## src/rtl/snap_regload.sv

```systemverilog
// Snapshot register-restore engine: captures Z80 register bytes from the loader stream,
// drives the T80 DIR port and holds the CPU in reset until vsync. SP fix-up under `SNAP_SPFIX_EN`.
module snap_regload #(
   parameter logic [7:0]  REG_PAGE       = 8'h21,
   parameter int unsigned SET_CYCLES     = 2,
   parameter int unsigned RELEASE_FRAMES = 1,
   parameter logic [15:0] SP_FIX_VALUE   = 16'hFFFE
) (
   input  logic         clk_i,
   input  logic         reset_n_i,
   input  logic         loader_en_i,
   input  logic [15:0]  loader_addr_i,
   input  logic [7:0]   loader_data_i,
   input  logic         loader_wr_i,
   input  logic         vsync_i,
   output logic         cpu_reset_o,
   output logic         dir_set_o,
   output logic [211:0] dir_o,
   output logic         pc_seen_o
);

   typedef enum logic [2:0] {
      ST_IDLE,
      ST_LOAD,
      ST_APPLY,
      ST_WAIT_SYNC,
      ST_RUN
   } state_e;

   localparam logic [3:0] SET_CYCLES_C = 4'(SET_CYCLES);
   localparam logic [2:0] RELEASE_C    = 3'(RELEASE_FRAMES);

   state_e         state_q, state_d;
   logic [211:0]   dir_q, dir_d;
   logic           pcl_seen_q, pcl_seen_d;
   logic           pch_seen_q, pch_seen_d;
   logic           pc_seen_q, pc_seen_d;
   logic [3:0]     set_cnt_q, set_cnt_d;
   logic [2:0]     frame_cnt_q, frame_cnt_d;
   logic           vsync_q;
   logic           cpu_reset_q, cpu_reset_d;
   logic           dir_set_q, dir_set_d;
   logic           reg_wr;
   logic           vsync_rise;

`ifdef SNAP_SPFIX_EN
   logic [15:0]    end_addr_q, end_addr_d;
`else
   logic           unused_sp_fix;
   assign unused_sp_fix = ^SP_FIX_VALUE;
`endif

   assign reg_wr     = loader_wr_i && (loader_addr_i[15:8] == REG_PAGE) && !loader_addr_i[7];
   assign vsync_rise = vsync_i && !vsync_q;

   // NOTE: every signal written here gets a default first, so no path can infer a latch.
   always_comb begin
      state_d     = state_q;
      dir_d       = dir_q;
      pcl_seen_d  = pcl_seen_q;
      pch_seen_d  = pch_seen_q;
      set_cnt_d   = set_cnt_q;
      frame_cnt_d = frame_cnt_q;
`ifdef SNAP_SPFIX_EN
      end_addr_d  = end_addr_q;
`endif

      // A new session pre-empts whatever the engine was doing.
      if (loader_en_i && (state_q != ST_LOAD)) begin
         state_d     = ST_LOAD;
         dir_d       = '0;
         pcl_seen_d  = 1'b0;
         pch_seen_d  = 1'b0;
         set_cnt_d   = '0;
         frame_cnt_d = '0;
`ifdef SNAP_SPFIX_EN
         end_addr_d  = '0;
`endif
      end else begin
         unique case (state_q)
            ST_IDLE: ;

            ST_LOAD: begin
`ifdef SNAP_SPFIX_EN
               if (loader_wr_i) end_addr_d = loader_addr_i;
`endif
               if (reg_wr) begin
                  case (loader_addr_i[6:0])
                     7'h00: dir_d[15:8]    = loader_data_i;
                     7'h01: dir_d[7:0]     = loader_data_i;
                     7'h04: dir_d[87:80]   = loader_data_i;
                     7'h05: dir_d[95:88]   = loader_data_i;
                     7'h08: dir_d[103:96]  = loader_data_i;
                     7'h09: dir_d[111:104] = loader_data_i;
                     7'h0C: dir_d[119:112] = loader_data_i;
                     7'h0D: dir_d[127:120] = loader_data_i;
                     7'h10: dir_d[135:128] = loader_data_i;
                     7'h11: dir_d[143:136] = loader_data_i;
                     7'h14: dir_d[199:192] = loader_data_i;
                     7'h15: dir_d[207:200] = loader_data_i;
                     7'h18: dir_d[55:48]   = loader_data_i;
                     7'h19: dir_d[63:56]   = loader_data_i;
                     7'h1C: begin
                        dir_d[71:64] = loader_data_i;
                        pcl_seen_d   = 1'b1;
                     end
                     7'h1D: begin
                        dir_d[79:72] = loader_data_i;
                        pch_seen_d   = 1'b1;
                     end
                     7'h20: dir_d[31:24]   = loader_data_i;
                     7'h21: dir_d[23:16]   = loader_data_i;
                     7'h24: dir_d[151:144] = loader_data_i;
                     7'h25: dir_d[159:152] = loader_data_i;
                     7'h28: dir_d[167:160] = loader_data_i;
                     7'h29: dir_d[175:168] = loader_data_i;
                     7'h2C: dir_d[183:176] = loader_data_i;
                     7'h2D: dir_d[191:184] = loader_data_i;
                     7'h30: dir_d[209:208] = loader_data_i[1:0];
                     7'h34: dir_d[210]     = loader_data_i[0];
                     7'h38: dir_d[211]     = loader_data_i[0];
                     7'h3C: dir_d[39:32]   = loader_data_i;
                     7'h40: dir_d[47:40]   = loader_data_i;
                     default: ;
                  endcase
               end
               if (!loader_en_i) begin
                  state_d   = ST_APPLY;
                  set_cnt_d = SET_CYCLES_C;
               end
            end

            ST_APPLY: begin
`ifdef SNAP_SPFIX_EN
               // A stack pointer above the last loaded byte points at garbage.
               if ((set_cnt_q == SET_CYCLES_C) && (dir_q[63:48] > end_addr_q))
                  dir_d[63:48] = SP_FIX_VALUE;
`endif
               set_cnt_d = set_cnt_q - 4'd1;
               if (set_cnt_q <= 4'd1) begin
                  state_d     = ST_WAIT_SYNC;
                  frame_cnt_d = '0;
               end
            end

            ST_WAIT_SYNC: begin
               if (vsync_rise) begin
                  frame_cnt_d = frame_cnt_q + 3'd1;
                  if ((frame_cnt_q + 3'd1) == RELEASE_C) state_d = ST_RUN;
               end
            end

            ST_RUN: ;

            default: state_d = ST_IDLE;
         endcase
      end

      pc_seen_d   = pcl_seen_d && pch_seen_d;
      cpu_reset_d = (state_d == ST_LOAD) || (state_d == ST_APPLY) || (state_d == ST_WAIT_SYNC);
      dir_set_d   = (state_d == ST_APPLY);
   end

   // NOTE: state registers use non-blocking assignments so every flop samples pre-edge values.
   always_ff @(posedge clk_i or negedge reset_n_i) begin
      if (!reset_n_i) begin
         state_q     <= ST_IDLE;
         dir_q       <= '0;
         pcl_seen_q  <= 1'b0;
         pch_seen_q  <= 1'b0;
         pc_seen_q   <= 1'b0;
         set_cnt_q   <= '0;
         frame_cnt_q <= '0;
         vsync_q     <= 1'b0;
         cpu_reset_q <= 1'b0;
         dir_set_q   <= 1'b0;
`ifdef SNAP_SPFIX_EN
         end_addr_q  <= '0;
`endif
      end else begin
         state_q     <= state_d;
         dir_q       <= dir_d;
         pcl_seen_q  <= pcl_seen_d;
         pch_seen_q  <= pch_seen_d;
         pc_seen_q   <= pc_seen_d;
         set_cnt_q   <= set_cnt_d;
         frame_cnt_q <= frame_cnt_d;
         vsync_q     <= vsync_i;
         cpu_reset_q <= cpu_reset_d;
         dir_set_q   <= dir_set_d;
`ifdef SNAP_SPFIX_EN
         end_addr_q  <= end_addr_d;
`endif
      end
   end

   assign cpu_reset_o = cpu_reset_q;
   assign dir_set_o   = dir_set_q;
   assign dir_o       = dir_q;
   assign pc_seen_o   = pc_seen_q;

endmodule

```

## config.mk

```make
export PLATFORM = asap7
export DESIGN_NAME = snap_regload
export DESIGN_NICKNAME = d
export VERILOG_FILES = /design/src/rtl/snap_regload.sv
export SDC_FILE = /design/constraint.sdc
export NUM_CORES = 1
export LEC_CHECK = 0
export BUFFER_PORTS_ARGS = -buffer_cell BUFx2_ASAP7_75t_R
export CELL_PAD_IN_SITES_DETAIL_PLACEMENT = 0
export CELL_PAD_IN_SITES_GLOBAL_PLACEMENT = 1
export CORE_ASPECT_RATIO = 0.8
export CORE_MARGIN = 0.75
export CORE_UTILIZATION = 44
export CORNER = TC
export CTS_CLUSTER_DIAMETER = 10
export DETAILED_ROUTE_END_ITERATION = 8
export HOLD_SLACK_MARGIN = 10.0
export PLACE_DENSITY = 0.88
export SLEW_MARGIN = 20
export SYNTH_ARGS = -nofsm -noshare
export SYNTH_HDL_FRONTEND = slang
export SYNTH_SLANG_ARGS = --single-unit
```

## constraint.sdc

```tcl
# times in ps, capacitances in fF
create_clock -name clk_i -period 410 [get_ports clk_i]
set_clock_uncertainty 10 [all_clocks]
set_input_delay 61.5 -clock clk_i [delete_from_list [all_inputs] [get_ports clk_i]]
set_output_delay 61.5 -clock clk_i [all_outputs]
set_load 5 [all_outputs]
```

==> results of run 1 <==
==> per-stage QoR <==
stage / area [sq um] / instances / hold WS, ps / setup slack [ps]
after detailed placement: 202 / 1771 / 51.0 / 38.6
after CTS: 208 / 1803 / 17.7 / 35.3
final: 209 / 1808 / 18.3 / 12.5
after global placement: 202 / 1771 / 51.1 / 42.8
after floorplan: 185 / 1449 / 30.3 / 107
after global routing: 209 / 1808 / 18.4 / 10.1
==> area by class of cell <==
| class | count | area, sq um |
|---|---|---|
| Timing Repair Buffer | 273 | 21.4 |
| Fill cell | 1993 | 182 |
| Inverter | 237 | 10.4 |
| Multi-Input combinational cell | 688 | 71.1 |
| Clock inverter | 4 | 0.350 |
| Tap cell | 130 | 3.79 |
| Tie cell | 228 | 9.97 |
| Clock buffer | 20 | 5.21 |
| Sequential cell | 228 | 86.4 |
==> repair_timing <==
item	4_1_cts	5_1_grt
setup buffers	0	3
endpoints found under the setup margin	0	30
resized for setup	0	1
endpoints found under the hold margin	76	0
hold buffers	8	0
==> registers in the layout, indices dropped and copies added, names as in the netlist, 3 cells and up <==
signal and count:
state_q 3, set_cnt_q 4, frame_cnt_q 3, dir_o 212
==> layout by cell type (no fill, tap or decap), types with 14 or more instances in the layout <==
| master | count |
|---|---|
| BUFx2 | 251 |
| INVx1 | 236 |
| DFFASRHQNx1 | 228 |
| TIEHIx1 | 228 |
| AND2x2 | 132 |
| NOR2x1 | 126 |
| OA21x2 | 126 |
| OAI21x1 | 84 |
| OR3x1 | 83 |
| AND3x1 | 29 |
| AND5x2 | 20 |
| BUFx16f | 14 |
==> critical path, cell delays in order (launching register included) <==
cell         delay (ps)
DFFASRHQNx1          78
INVx1                34
OR3x1                55
NAND2x2              21
BUFx10               31
BUFx10               57
OA21x2               31
==> cells by family after synthesis <==
group           Yosys count  share of synthesized area, %
compound gates          242                          14.9
flops                   228                          49.4
buf+inv                 305                          10.0
simple gates            445                          25.6
other cells               1                        0.0250
fa+ha+maj                 1                        0.0749
==> worst paths after layout <==
path,cells after the start,from,to
setup / recovery,6,state_q[1],dir_o[83]
hold / removal,4,reset_n_i,set_cnt_q[3]
setup reg to reg,6,state_q[1],dir_o[83]
hold reg to reg,1,frame_cnt_q[2],frame_cnt_q[2]
max in group asynchronous,7,reset_n_i,dir_o[85]
min in group clk_i,3,loader_en_i,set_cnt_q[1]
==> metal layers <==
layer,wire length (microns),track usage [%]
M2,1630,27.6
M3,1960,20.8
M4,430,2.05
M5,144,2.12
M6,0,0
M7,0,0
==> report_power, final <==
part | total [mW] | internal (mW) | switching [mW]
clock | 0.506 | 0.270 | 0.236
sequential | 0.368 | 0.363 | 0.00530
combinational | 0.143 | 0.0336 | 0.109
total | 1.02 | 0.666 | 0.350
==> out/metrics.csv, run 1 <==
stage,metric,value,unit
status,status,finished clean,
critical_path,cp_data_required_time,461,ps
floorplanning,io_pins,244,
pwr,finalPower,1.02,mW
sta,final_max_slew_viol_count,0,
clock_tree,clock-sinks,228,
pwr,power_density,4870,nW/um^2
floorplanning,die_h,19.3,microns
global_route,grt_use_total,10.7,%
floorplanning,num_rows,65,
pwr,p_leak,175,nW
logic_synthesis,ys_seq_elements,228,
logic_synthesis,synth_most_common_cell,INVx1,
sta,rsz0062_at_grt,no,
drt,wire_per_inst,2.30,microns
critical_path,r2r_slack,12,ps
sta,fmax,2.52,GHz
logic_synthesis,ys_top_cells_by_area,"DFFASRHQNx1 (49%), OA21x2 (7.3%), AND2x2 (6.6%), NOR2x1 (6.3%), INVx1 (5.9%)",
logic_synthesis,synth_top_area_share,49.4,%
critical_path,setup.worst_path.start_class,register,
logic_synthesis,syn-instance-count,1222,
sta,layout_min_cycle_time,398,ps
logic_synthesis,yosysWarnings,1,
logic_synthesis,ys_seq_area_share,49.4,%
drt,postRouteAntennaNets,0,
global_route,overflow,0,
clock_tree,cts_root_buf,BUFx8,
clock_tree,htreeDepth,1,
cells_and_area,nets,1699,
critical_path,cp-end-kind,register,
sta,finalSetupViolations,0,
floorplanning,core_area,390,sq um
logic_synthesis,async_flop_share,100,%
floorplanning,die_width,23.8,microns
cells_and_area,diodes,0,
logic_synthesis,synth_top_cell_by_area,DFFASRHQNx1,
logic_synthesis,synth_flop_cell,DFFASRHQNx1,
placed_design,io_buffer_count,243,
drt,vias_per_cell,7.01,
global_route,grt_pass1_wl,6240,microns
sta,slew_headroom,49.1,%
critical_path,worstSetupPathType,reg -> reg,
floorplanning,start_util,44.9,%
sta,hold_violations,0,
placed_design,gp_congestion,0.554,
cells_and_area,fin_util,53.4,%
clock_tree,path_clk_slew,18,ps
global_route,grt_max_degree,73,
logic_synthesis,syn_area_per_cell,0.143,sq um
run,drv_cap,0,
drt,dr.pass1.iters,4,
logic_synthesis,post_synth_num_cell_types,34,
drt,drc,0,
clock_tree,cts_buffers,14,
pwr,peakVddDrop,2.54,mV
floorplanning,die_area,460,sq um
clock_tree,clk_latency,82,ps
sta,setup_tns,0,ps
sta,fin_crit_sh,97.0,%
drt,drt_iter0_drc,409,
global_route,grt_pass1_vias,11206,
cells_and_area,drive_above_1_share,36.4,%
critical_path,crit_fanout,69,
placed_design,detailed_place_hpwl,2910,microns
clock_tree,cts_tree,built,
logic_synthesis,synthTopCellsByCount,"INVx1 (236), DFFASRHQNx1 (228), AND2x2 (132), NOR2x1 (126), OA21x2 (126)",
drt,vias,12670,
cells_and_area,syn_to_final_growth,19.1,%
logic_synthesis,syn_area,175,sq um
clock_tree,clk_path_buf_depth,3,
sta,tightest_slew,163,ps
worst_hold_path,hold_path_class,in -> async,
critical_path,arrival,448,ps
drt,routed_wl,4170,microns
No activity file was read; power rests on OpenSTA's default activity.
==> run 2, diff against run 1 <==
--- a/config.mk
+++ b/config.mk
@@ -8,7 +8,7 @@
 export BUFFER_PORTS_ARGS = -buffer_cell BUFx2_ASAP7_75t_R
 export CELL_PAD_IN_SITES_DETAIL_PLACEMENT = 0
 export CELL_PAD_IN_SITES_GLOBAL_PLACEMENT = 1
-export CORE_ASPECT_RATIO = 0.8
+export CORE_ASPECT_RATIO = 2
 export CORE_MARGIN = 0.75
 export CORE_UTILIZATION = 44
 export CORNER = TC
==> out/metrics.csv, run 2 (same netlist as run 1, synthesis figures left out) <==
stage,metric,value,unit,change
cells_and_area,drive_above_1_share,36.2,%,-0.19 points
floorplanning,start_util,44.3,%,-0.60 points
cells_and_area,finalNonFillerCells,1881,,+4.0%
floorplanning,die_area,464,sq um,+0.71%
clock_tree,htreeDepth,1,,unchanged
critical_path,worstSetupPathType,reg -> reg,,
drt,postRouteAntennaNets,0,,unchanged
floorplanning,core_area,396,sq um,+1.4%
global_route,grt_pass1_wl,6290,microns,+0.80%
global_route,grt_max_degree,85,,+16%
critical_path,path_cells,INVx1 > OR3x1 > NAND2x2 > BUFx10 > AND2x2 > AO21x1,,
pwr,power_density,4510,nW/um^2,-7.4%
pwr,net-switching-power,339,uW,-3.3%
drt,dr.pass1.iters,4,,unchanged
pwr,peakVddDrop,2.68,mV,+5.7%
clock_tree,ctsResizeCount,0,,unchanged
cells_and_area,final_common_cell,BUFx2,,
critical_path,setup.worst_path.start_class,register,,
placed_design,gp_congestion,0.552,,-0.36%
pwr,p_clk_share,46.2,%,-3.5 points
clock_tree,path_clk_slew,20,ps,+2 ps
drt,routed_wl,4120,microns,-1.1%
cells_and_area,diodes,0,,unchanged
sta,setup_tns,0,ps,unchanged
critical_path,arrival,389,ps,-59 ps
cells_and_area,layout_common_cells,"BUFx2 (251), INVx1 (236), DFFASRHQNx1 (228), TIEHIx1 (228), AND2x2 (132)",,
clock_tree,cts_tree,built,,
critical_path,cp_data_required_time,460,ps,about the same
clock_tree,clk_latency,81,ps,about the same
critical_path,slowest_stage,DFFASRHQNx1,,
placed_design,io_buffer_count,243,,unchanged
placed_design,dpl_worst_slack,33.5,ps,-5.11 ps
floorplanning,num_rows,104,,+60%
global_route,grt_pass1_vias,11298,,+0.82%
pwr,internal_power,605,uW,-9.1%
sta,layout_min_cycle_time,339,ps,-58.8 ps
clock_tree,cts_buffers,12,,-2
sta,fmax,2.95,GHz,+17%
sta,finalSetupViolations,0,,unchanged
sta,slew_headroom,23.8,%,-25 points
pwr,finalPower,944,uW,-7.1%
clock_tree,clk_path_buf_depth,3,,unchanged
clock_tree,cts_root_buf,BUFx8,,
run,drv_cap,0,,unchanged
floorplanning,die_width,15.6,microns,-34%
worst_hold_path,hold_path_class,in -> reg,,
drt,vias,12266,,-3.2%
cells_and_area,largest_reg_flops,212,,unchanged
cells_and_area,nets,1697,,-0.12%
sta,fin_crit_sh,82.6,%,-14 points
sta,tightest_slew,244,ps,+81.1 ps
critical_path,crit_fanout,84,,+22%
global_route,grt_use_total,10.6,%,-0.11 points
drt,wire_per_inst,2.19,microns,-4.9%
pwr,power_frac_seq,38.7,%,+2.5 points
clock_tree,clock-sinks,228,,unchanged
pwr,p_leak,173,nW,-1.5%
critical_path,cp-end-kind,register,,
pwr,swShare,35.9,%,+1.4 points
critical_path,slowest_delay,60,ps,-18 ps
status,status,finished clean,,
sta,rsz0062_at_grt,no,,
drt,drc,0,,unchanged
cells_and_area,syn_to_final_growth,19.5,%,
floorplanning,io_pins,244,,unchanged
sta,finalWorstSetupSlack,71.3,ps,+58.8 ps
global_route,overflow,0,,unchanged
pwr,p_comb_share,15.1,%,+1.0 points
placed_design,dp_cells,1854,,+4.7%
sta,final_max_slew_viol_count,0,,unchanged
drt,vias_per_cell,6.52,,-6.9%
placed_design,detailed_place_hpwl,2940,microns,+1.3%
floorplanning,die_h,29.7,microns,+54%
drt,drt_iter0_drc,333,,-19%
sta,hold_violations,0,,unchanged
run 2: cell count changes in the layout (fill, tap and decap cells not counted):
cell     delta
BUFx8       -2
INVx4       -2
BUFx10      -2
BUFx16f     -4
INVx6       +1
INVx3       +1
BUFx3       +2
BUFx6f      +1
run 2: cell type report:
cell class,count,area [sq um]
Tap cell,208,6.07
Inverter,237,10.4
Sequential cell,228,86.4
Timing Repair Buffer,273,20.9
Clock inverter,4,0.365
Fill cell,2126,187
Clock buffer,15,4.01
Multi-Input combinational cell,688,71.1
Tie cell,228,9.97
run 2: final timing paths:
check	slack, ps	depth (start not counted)	endpoint	start
min in group asynchronous	22	4	dir_o[16]	reset_n_i
min reg2reg	51	1	frame_cnt_q[2]	frame_cnt_q[2]
min	17	3	set_cnt_q[1]	loader_en_i
max	71	6	dir_o[47]	state_q[2]
max reg2reg	71	6	dir_o[47]	state_q[2]
max in group asynchronous	237	5	dir_o[13]	reset_n_i
run 2: critical path: cells and delay by family (launching register included):
kind / cells / cell delay [ps]
AOI/OAI and AO/OA: 1 / 20
buffers and inverters: 2 / 57
DFF: 1 / 60
and+or+nand+nor: 3 / 117
run 2: layer usage:
metal	global-route usage, %	routed length [microns]
M6	0	0
M5	1.96	90
M2	23.6	1450
M7	0	0
M3	23.5	2200
M4	2.25	379
run 2: power groups by stage:
stage | registers (mW) | clock network, mW | logic, mW
after CTS | 0.367 | 0.440 | 0.142
after detailed placement | 0.377 | 0 | 0.140
after floorplan | 0.377 | 0 | 0.107
after global routing | 0.365 | 0.457 | 0.150
final | 0.366 | 0.436 | 0.142
after global placement | 0.377 | 0 | 0.139
run 2: repair_timing:
action,in CTS,in global routing
setup buffers,0,0
hold buffers,8,0
endpoints found under the hold margin,69,0
run 2: stage by stage:
| stage | util, % | instance area (sq um) | hold slack [ps] |
|---|---|---|---|
| after CTS | 52.9 | 209 | 16.3 |
| after global routing | 52.9 | 209 | 15.6 |
| after floorplan | - | 185 | 30.3 |
| after global placement | 51.6 | 204 | 51.3 |
| final | 52.9 | 209 | 17.2 |
| after detailed placement | 51.6 | 204 | 51.7 |
==> run 3, diff against run 2 <==
--- a/config.mk
+++ b/config.mk
@@ -5,6 +5,7 @@
 export SDC_FILE = /design/constraint.sdc
 export NUM_CORES = 1
 export LEC_CHECK = 0
+export ABC_AREA = 1
 export BUFFER_PORTS_ARGS = -buffer_cell BUFx2_ASAP7_75t_R
 export CELL_PAD_IN_SITES_DETAIL_PLACEMENT = 0
 export CELL_PAD_IN_SITES_GLOBAL_PLACEMENT = 1
@@ -15,7 +16,7 @@
 export CTS_CLUSTER_DIAMETER = 10
 export DETAILED_ROUTE_END_ITERATION = 8
 export HOLD_SLACK_MARGIN = 10.0
-export PLACE_DENSITY = 0.88
+export PLACE_DENSITY = 0.86
 export SLEW_MARGIN = 20
 export SYNTH_ARGS = -nofsm -noshare
 export SYNTH_HDL_FRONTEND = slang
==> constraint.sdc (replaced) <==
# times in ps, capacitances in fF
create_clock -name clk_i -period 340 [get_ports clk_i]
set_clock_uncertainty 10 [all_clocks]
set_input_delay 51 -clock clk_i [delete_from_list [all_inputs] [get_ports clk_i]]
set_output_delay 51 -clock clk_i [all_outputs]
set_load 5 [all_outputs]
==> out/metrics.csv, run 3 <==
stage,metric,value,unit,change
drt,dr.pass1.iters,4,,unchanged
pwr,power_frac_seq,31.2,%,-7.5 points
sta,layout_min_cycle_time,323,ps,-16.2 ps
critical_path,crit_end,dir_o[79],,
sta,finalSetupViolations,0,,unchanged
pwr,finalPower,1.71,mW,+81%
sta,slew_headroom,32.0,%,+8.2 points
clock_tree,htreeDepth,1,,unchanged
cells_and_area,final_common_cell,INVx1,,
clock_tree,clock-sinks,228,,unchanged
logic_synthesis,ys_top_cells_by_area,"DFFASRHQNx1 (46%), NAND3x1 (17%), OAI21x1 (15%), INVx1 (6.2%), NAND2x1 (4.3%)",,
drt,wl_m4,397,microns,+4.7%
critical_path,reg2reg_to,dir_o[79],,
drt,drc,0,,unchanged
cells_and_area,drive_above_1_share,23.1,%,-13 points
critical_path,r2r_cells,9,,+3
logic_synthesis,ys_seq_area_share,46.1,%,-3.2 points
drt,routed_wl,4290,microns,+4.1%
floorplanning,core_area,421,sq um,+6.4%
pwr,p_leak,165,nW,-4.5%
placed_design,detailed_place_hpwl,3260,microns,+11%
logic_synthesis,post_synth_num_cell_types,34,,unchanged
logic_synthesis,ys_seq_elements,228,,unchanged
cells_and_area,postLayoutCellArea,226,sq um,+8.0%
critical_path,arrival,370,ps,-19 ps
sta,setup_tns,0,ps,unchanged
drt,wire_per_inst,2.23,microns,+1.8%
logic_synthesis,synth_most_common_cell,INVx1,,
sta,finalWorstSetupSlack,17.5,ps,-53.8 ps
floorplanning,io_pins,244,,unchanged
critical_path,reg2reg_from,state_q[0],,
pwr,peakVddDrop,4.25,mV,+58%
logic_synthesis,yosysWarnings,1,,unchanged
cells_and_area,nets,1732,,+2.1%
pwr,internal_power,921,uW,+52%
critical_path,slowest_stage,DFFASRHQNx1,,
critical_path,crit_cells,9,,+3
critical_path,critPathLaunch,state_q[0],,
logic_synthesis,syn_area_per_cell,0.155,sq um,+7.9%
pwr,net-switching-power,785,uW,+130%
clock_tree,path_clk_slew,18,ps,-2 ps
floorplanning,die_h,30.7,microns,+3.2%
pwr,power_density,7550,nW/um^2,+67%
placed_design,io_buffer_count,243,,unchanged
placed_design,placed_area,221,sq um,+8.1%
logic_synthesis,synth_compound_area_share,15.9,%,+0.99 points
drt,m3RoutedLength,2260,microns,+2.8%
critical_path,slowest_delay,69,ps,+8 ps
sta,final_max_slew_viol_count,0,,unchanged
critical_path,cp-end-kind,register,,
critical_path,worstSetupPathType,reg -> reg,,
sta,rsz0062_at_grt,no,,
pwr,p_clk_share,31.0,%,-15 points
cells_and_area,syn_to_final_growth,20.7,%,
placed_design,gp_congestion,0.556,,+0.67%
global_route,grt_pass1_vias,11755,,+4.0%
drt,postRouteAntennaNets,0,,unchanged
cells_and_area,finalNonFillerCells,1923,,+2.2%
floorplanning,start_util,44.5,%,+0.21 points
drt,wl_m2,1520,microns,+4.4%
drt,vias_per_cell,6.40,,-1.8%
clock_tree,cts_root_buf,BUFx8,,
floorplanning,num_rows,107,,+2.9%
worst_hold_path,hold_path_class,in -> reg,,
sta,hold_ws,14.9,ps,-2.28 ps
cells_and_area,layout_common_cells,"INVx1 (265), BUFx2 (254), OAI21x1 (241)",,
sta,fin_crit_sh,94.9,%,+12 points
critical_path,cp_data_required_time,388,ps,-73 ps
logic_synthesis,synth-simple-area-share,26.6,%,+1.0 points
drt,vias,12310,,+0.36%
drt,drt_iter0_drc,218,,-35%
logic_synthesis,async_flop_share,100,%,unchanged
sta,hold_violations,0,,unchanged
global_route,overflow,0,,unchanged
logic_synthesis,synth_top_cell_by_area,DFFASRHQNx1,,
critical_path,r2r_slack,17,ps,-54 ps
sta,fmax,3.10,GHz,+5.0%
cells_and_area,largest_reg_flops,212,,unchanged
critical_path,crit_family,buffers and inverters,,
logic_synthesis,synth_flop_cell,DFFASRHQNx1,,
clock_tree,cts_setup_buffers,0,,unchanged
floorplanning,die_area,494,sq um,+6.4%
run,drv_cap,0,,unchanged
cells_and_area,diodes,0,,unchanged
critical_path,cp_num_buf_inv,4,,+2
clock_tree,cts_tree,built,,
logic_synthesis,synthTopCellsByCount,"INVx1 (265), OAI21x1 (241), DFFASRHQNx1 (228), NAND3x1 (198), NAND2x1 (92)",,
clock_tree,cts_buffers,13,,+1
critical_path,crit_fanout,16,,-81%
placed_design,dp_cells,1892,,+2.0%
logic_synthesis,syn-instance-count,1211,,-0.90%
status,status,finished clean,,
global_route,grt_pass1_wl,6650,microns,+5.6%
logic_synthesis,synthAdderAreaFrac,0,%,-0.075 points
critical_path,path_cells,INVx2 > NAND3x2 > NAND2x2 > BUFx6f > INVx6 > AOI21x1 > BUFx3 > NAND2x1 > OAI21x1,,
logic_synthesis,syn_area,187,sq um,+6.9%
critical_path,setup.worst_path.start_class,register,,
pwr,p_comb_share,37.8,%,+23 points
floorplanning,die_width,16.1,microns,+3.1%
pwr,swShare,46.0,%,+10 points
clock_tree,clk_latency,80,ps,about the same
logic_synthesis,synth_xor_area_share,0.257,%,+0.26 points
global_route,grt_max_degree,67,,-21%
placed_design,dpl_worst_slack,16.2,ps,-17.4 ps
clock_tree,clk_path_buf_depth,3,,unchanged
cells_and_area,fin_util,53.7,%,+0.80 points
logic_synthesis,synth_top_area_share,46.1,%,-3.2 points
global_route,grt_use_total,10.6,%,+0.044 points
logic_synthesis,synth_comb_area_leader,simple AND/OR/NAND/NOR gates,,
sta,tightest_slew,218,ps,-26.4 ps
run 3: worst reg2reg max path: stages (launching register included):
cell         delay (ps)
DFFASRHQNx1          69
INVx2                23
NAND3x2              15
NAND2x2              32
BUFx6f               40
INVx6                15
AOI21x1              16
BUFx3                40
NAND2x1              29
OAI21x1              12
run 3: metal layers:
layer | track usage, % | part of all wire, % | vias to the layer above
M1 | - | - | 4535
M2 | 23.4 | 35 | 6962
M3 | 23.3 | 53 | 715
M4 | 2.74 | 9.3 | 98
M5 | 2.18 | 2.7 | 0
M6 | 0 | 0 | 0
M7 | 0 | 0 | -
run 3: logic make-up (layout without fill, tap and decap cells):
logic type	after synthesis	count (layout)
AOI/OAI and AO/OA	255	255
xor gates and xnor gates	3	3
buffers and inverters	344	615
DFF	228	228
other	1	228
and+or+nand+nor	380	380
run 3: layout make-up:
| class | count | area (sq um) |
|---|---|---|
| tie cells | 228 | 9.97 |
| inverters | 276 | 12.3 |
| well taps | 214 | 6.24 |
| flip-flops and latches | 228 | 86.4 |
| multi-input cells | 638 | 80.1 |
| clock inverters | 5 | 0.525 |
| clock buffers | 16 | 3.95 |
| repair buffers | 318 | 26.5 |
| fillers | 2192 | 195 |
run 3: worst min path at each step:
stage	start	to	slack, ps	depth (start not counted)
2_1_floorplan	reset_n_i	cpu_reset_o	20	0
3_3_place_gp	dir_o[84]	dir_o[84]	46	1
3_5_place_dp	dir_o[109]	dir_o[109]	47	1
4_1_cts	loader_addr_i[14]	dir_o[211]	12	5
5_1_grt	loader_en_i	cpu_reset_o	12	3
6_report	loader_addr_i[14]	dir_o[211]	15	5
run 3: timing repair:
action	4_1_cts	5_1_grt
hold buffers	10	0
hold endpoints to repair	69	0
setup endpoints to repair	0	0
run 3: power groups by stage:
| stage | clock network (mW) | registers [mW] | logic [mW] |
|---|---|---|---|
| after floorplan | 0 | 0.542 | 0.546 |
| after global placement | 0 | 0.545 | 0.640 |
| after detailed placement | 0 | 0.546 | 0.644 |
| after CTS | 0.535 | 0.533 | 0.648 |
| after global routing | 0.557 | 0.535 | 0.672 |
| final | 0.530 | 0.533 | 0.644 |
